File: config.mk
export PLATFORM = asap7
export DESIGN_NAME = imem_boot_loader
export DESIGN_NICKNAME = d
export VERILOG_FILES = /design/src/rtl/imem_boot_loader.sv
export SDC_FILE = /design/constraint.sdc
export NUM_CORES = 1
export LEC_CHECK = 0
export BUFFER_PORTS_ARGS = -buffer_cell BUFx4_ASAP7_75t_R
export CORE_ASPECT_RATIO = 0.75
export CORE_MARGIN = 1
export CORE_UTILIZATION = 40
export CORNER = WC
export CTS_CLUSTER_SIZE = 12
export DETAILED_ROUTE_END_ITERATION = 7
export PLACE_DENSITY = 0.78
export SYNTH_ARGS = -nofsm -noshare
export SYNTH_HDL_FRONTEND = slang
export SYNTH_SLANG_ARGS = --single-unit
File: constraint.sdc
# times in ps, capacitances in fF
create_clock -name clk_i -period 460 [get_ports clk_i]
set_input_delay 46 -clock clk_i [delete_from_list [all_inputs] [get_ports clk_i]]
set_output_delay 46 -clock clk_i [all_outputs]
set_load 0.5 [all_outputs]
File: src/rtl/imem_boot_loader.sv
// Instruction memory port owner: boots code from a byte stream,
// then hands the single memory port over to core fetch.
module imem_boot_loader #(
   parameter  int MEM_SIZE   = 1024,
   parameter  int INST_WIDTH = 32,
   localparam int ADDR_W     = $clog2(MEM_SIZE) + 2
) (
   input  logic                  clk_i,
   input  logic                  rst_i,
   input  logic                  load_start_i,
   input  logic [ADDR_W-2:0]     load_len_i,
   input  logic                  run_i,
   input  logic                  byte_valid_i,
   input  logic [7:0]            byte_data_i,
   output logic                  byte_ready_o,
   input  logic [ADDR_W-1:0]     fetch_addr_i,
   output logic [ADDR_W-1:0]     mem_addr_o,
   output logic [INST_WIDTH-1:0] mem_wdata_o,
   output logic                  mem_we_o,
   output logic                  core_hold_o,
   output logic                  load_done_o,
   output logic                  busy_o
);
   localparam int NB = INST_WIDTH / 8;
   localparam int CW = (NB > 1) ? $clog2(NB) : 1;
   localparam int LW = ADDR_W - 1;
   localparam int IW = ADDR_W - 2;
   localparam logic [LW-1:0] LEN_MAX = LW'(MEM_SIZE);

   typedef enum logic [1:0] {HOLD, LOAD, WRITE, RUN} state_t;

   state_t                state;
   logic [CW-1:0]         byte_cnt;
   logic [IW-1:0]         word_idx;
   logic [LW-1:0]         len;
   logic [INST_WIDTH-1:0] wdata;
   logic                  done_q;
   logic [LW-1:0]         len_in;
   logic                  last_word;

   assign len_in    = (load_len_i > LEN_MAX) ? LEN_MAX : load_len_i;
   assign last_word = ({1'b0, word_idx} == len - LW'(1));

   always_ff @(posedge clk_i) begin
      if (rst_i) begin
         state    <= HOLD;
         byte_cnt <= '0;
         word_idx <= '0;
         len      <= '0;
         wdata    <= '0;
         done_q   <= 1'b0;
      end else begin
         done_q <= 1'b0;
         unique case (state)
            HOLD, RUN: begin
               if (load_start_i) begin
                  len      <= len_in;
                  word_idx <= '0;
                  byte_cnt <= '0;
                  if (len_in == '0) begin
                     state  <= RUN;
                     done_q <= 1'b1;
                  end else begin
                     state <= LOAD;
                  end
               end else if (run_i) begin
                  state <= RUN;
               end
            end
            LOAD: begin
               if (byte_valid_i) begin
                  for (int b = 0; b < NB; b++) begin
                     if (byte_cnt == CW'(b))
                        wdata[8*b +: 8] <= byte_data_i;
                  end
                  byte_cnt <= byte_cnt + CW'(1);
                  if (byte_cnt == CW'(NB - 1))
                     state <= WRITE;
               end
            end
            WRITE: begin
               if (last_word) begin
                  state  <= RUN;
                  done_q <= 1'b1;
               end else begin
                  word_idx <= word_idx + IW'(1);
                  state    <= LOAD;
               end
            end
            default: state <= HOLD;
         endcase
      end
   end

   // Outside a load the port belongs to fetch, even while the core is held.
   assign busy_o       = (state == LOAD) || (state == WRITE);
   assign byte_ready_o = (state == LOAD);
   assign mem_we_o     = (state == WRITE);
   assign core_hold_o  = (state != RUN);
   assign load_done_o  = done_q;
   assign mem_wdata_o  = wdata;
   assign mem_addr_o   = busy_o ? {word_idx, 2'b00} : fetch_addr_i;

endmodule

==> results_dict.tcl <==
set metrics [dict create \
    outcome "finished, violations left" \
    failed_checks "negative setup slack" \
    r2r_start "len[2]$_SDFFE_PP0P_" \
    cts_made_buffers 9 \
    drtIter0Drc 75 \
    power_density_mw_per_mm2 5200 \
    hp-class "in2reg" \
    relSlewSlack_pct 49.46 \
    rsz0062_at_grt "yes" \
    yosysSeqAreaShare_pct 35.02 \
    die_w_um 14.69 \
    drv_slew 0 \
    fmax_ghz 1.976 \
    drt-wirelength-per-cell_um 1.913 \
    synth_area_leader_cell "DFFHQNx1" \
    hold_viol_final 0 \
    mostFrequentLayoutCells "93 x BUFx4, 64 x INVx1, 58 x DFFHQNx1, 41 x AO21x1, 36 x BUFx2" \
    dp.final_hpwl_um 823.8 \
    viasPerCell 6.674 \
    cp_slowest_cell "DFFHQNx1" \
    routed-via-count 3911 \
    slowest_delay_ps 91 \
    setup_slack_ps -46.07 \
    tightest_slew_ps 161.7 \
    antenna_cells 0 \
    crit_fanout 8 \
    cts-root-buf "BUFx4" \
    cts_tree "built" \
    grt_max_degree 39 \
    critPathKind "reg2reg" \
    core-area_um2 116.0 \
    drtPass1Iterations 4 \
    initial_core_util_pct 41.63 \
    grtUsageTotal_pct 8.006 \
    ys.flop_type "DFFHQNx1" \
    critPathLaunchType "flop" \
    r2r_cells 8 \
    cp_num_buf_inv 1 \
    die_h_um 11.52 \
    drc 0 \
    core.rowCount 34 \
    grt_pass1_vias 3772 \
    grt_pass1_wl_um 1759 \
    io_pins 85 \
    min_period_ps 506.1 \
    power_mw 0.3260 \
    cts_num_sinks 58 \
    hold_depth 2 \
    min_to "word_idx[5]$_SDFFE_PP0P_" \
    finalCritPeriodShare_pct 110.0 \
    synth_area_per_cell_um2 0.1172 \
    fin_util_pct 54.05 \
    p_leak_nw 960.1 \
    end_kind "flop" \
    synth_seq_cells 58 \
    area_growth_pct 29.83 \
    synth-async-reset-ratio_pct 0 \
    setup_viol 23 \
    max-cap-violations 0 \
    overflow 0 \
    ys_types 33 \
    synth_top_area_share_pct 35.02 \
    ant_nets 0 \
    synth_nets 448 \
    final_common_cell "BUFx4" \
    clock_path_buffers 2 \
    fin_skew_ps 7.430 \
    drive_above_1_share_pct 49.61 \
    mappedNetlistArea_um2 48.29 \
    die_area_um2 169.1 \
    crit_family "simple AND/OR/NAND/NOR gates" \
    place.gp.congestion 0.5599 \
    yosys-top-cells-area "DFFHQNx1 35%, OA211x2 8.5%, BUFx2 7.7%" \
    arrival_ps 575 \
    crit_required_ps 529 \
    crit_chain "BUFx3 -> XNOR2x2 -> XNOR2x2 -> OA211x2 -> OA211x2 -> AND4x2 -> OR5x2 -> OAI21x1" \
    r2r_end "word_idx[0]$_SDFFE_PP0P_" \
    hold_start "rst_i" \
    ir_drop_mv 1.794 \
    port_buffers 84 \
    cts_htree_levels 3 \
    yosysWarnings 1 \
    r2r_setup_slack_ps -46 \
    clk_pin_slew_ps 36 \
    routed_wl_um 1121 \
    syn_inst 412 \
    nets 549 \
    clock_latency_ps 91 \
]
area by class of cell:
cell class	count	area [um^2]
Clock buffer	13	2.347
Clock inverter	3	0.3499
Fill cell	577	53.30
Inverter	67	3.003
Multi-Input combinational cell	236	24.83
Sequential cell	58	16.91
Tap cell	68	1.983
Timing Repair Buffer	141	13.27
routing by layer:
metal | track usage [%] | vias up | wire, um | part of all wire [%]
M7 | 0 | - | 0 | 0
M6 | 0 | 0 | 0 | 0
M5 | 3.171 | 0 | 60 | 5.4
M4 | 2.512 | 71 | 102 | 9.1
M3 | 15.71 | 234 | 532 | 47
M2 | 17.69 | 2045 | 426 | 38
M1 | - | 1561 | - | -
Yosys cell counts (all sizes together) (8+ instances only):
| library cell | number |
|---|---|
| AND2 | 16 |
| AND3 | 10 |
| AO21 | 41 |
| AOI21 | 8 |
| BUF | 52 |
| DFFHQN | 58 |
| INV | 67 |
| NAND2 | 16 |
| NOR2 | 20 |
| OA21 | 12 |
| OA211 | 35 |
| OAI21 | 10 |
| OR3 | 18 |
| OR4 | 13 |
metrics by stage:
step / hold slack [ps] / std cells / setup slack, ps / area [um^2] / setup TNS [ps]
2_1_floorplan: 55.52 / 412 / -48.22 / 48.36 / -397.1
3_3_place_gp: 97.59 / 554 / -55.63 / 58.07 / -468.4
5_1_grt: 11.88 / 586 / -56.35 / 62.69 / -1001
6_report: 13.32 / 586 / -46.07 / 62.69 / -700.3
3_5_place_dp: 98.31 / 554 / -67.84 / 58.07 / -566.6
4_1_cts: 13.92 / 584 / -43.39 / 62.46 / -585.2
power breakdown:
group	total, mW	switching (mW)	internal [mW]
registers	0.124	0.00205	0.122
logic	0.0656	0.0281	0.0368
clock network	0.136	0.0506	0.0857
cells by family (layout without fill, tap and decap cells):
family                   after synthesis  after routing  synth area share, %
XOR/XNOR                              10             10                3.351
buffers and inverters                119            224                14.31
AND/OR/NAND/NOR                      110            111                21.80
adder cells (fa/ha/maj)                1              1               0.2717
flip-flops                            58             58                35.02
AO/OA/AOI/OAI                        114            114                25.24
how the worst max path moves through the flow:
stage | start | endpoint | slack, ps | cells after the start
floorplan | len[0]$_SDFFE_PP0P_ | word_idx[8]$_SDFFE_PP0P_ | -48 | 8
global placement | len[4]$_SDFFE_PP0P_ | word_idx[7]$_SDFFE_PP0P_ | -56 | 8
detailed placement | len[4]$_SDFFE_PP0P_ | word_idx[7]$_SDFFE_PP0P_ | -68 | 8
CTS | len[2]$_SDFFE_PP0P_ | word_idx[0]$_SDFFE_PP0P_ | -43 | 8
global route | len[2]$_SDFFE_PP0P_ | word_idx[6]$_SDFFE_PP0P_ | -56 | 9
finish | len[2]$_SDFFE_PP0P_ | word_idx[0]$_SDFFE_PP0P_ | -46 | 8
registers in the layout (all words and copies together) (netlist names):
register,count
state,2
word_idx,10
mem_wdata_o,32
byte_cnt,2
load_done_o,1
len,11
repair_timing:
action | in CTS | in global routing
resized for setup | 20 | 6
hold endpoints to repair | 1 | 0
setup buffers | 11 | 2
hold buffers | 1 | 0
setup endpoints to repair | 25 | 28
pin swaps | 16 | 8
gates cloned | 2 | 0
No activity file was read; power rests on OpenSTA's default activity.
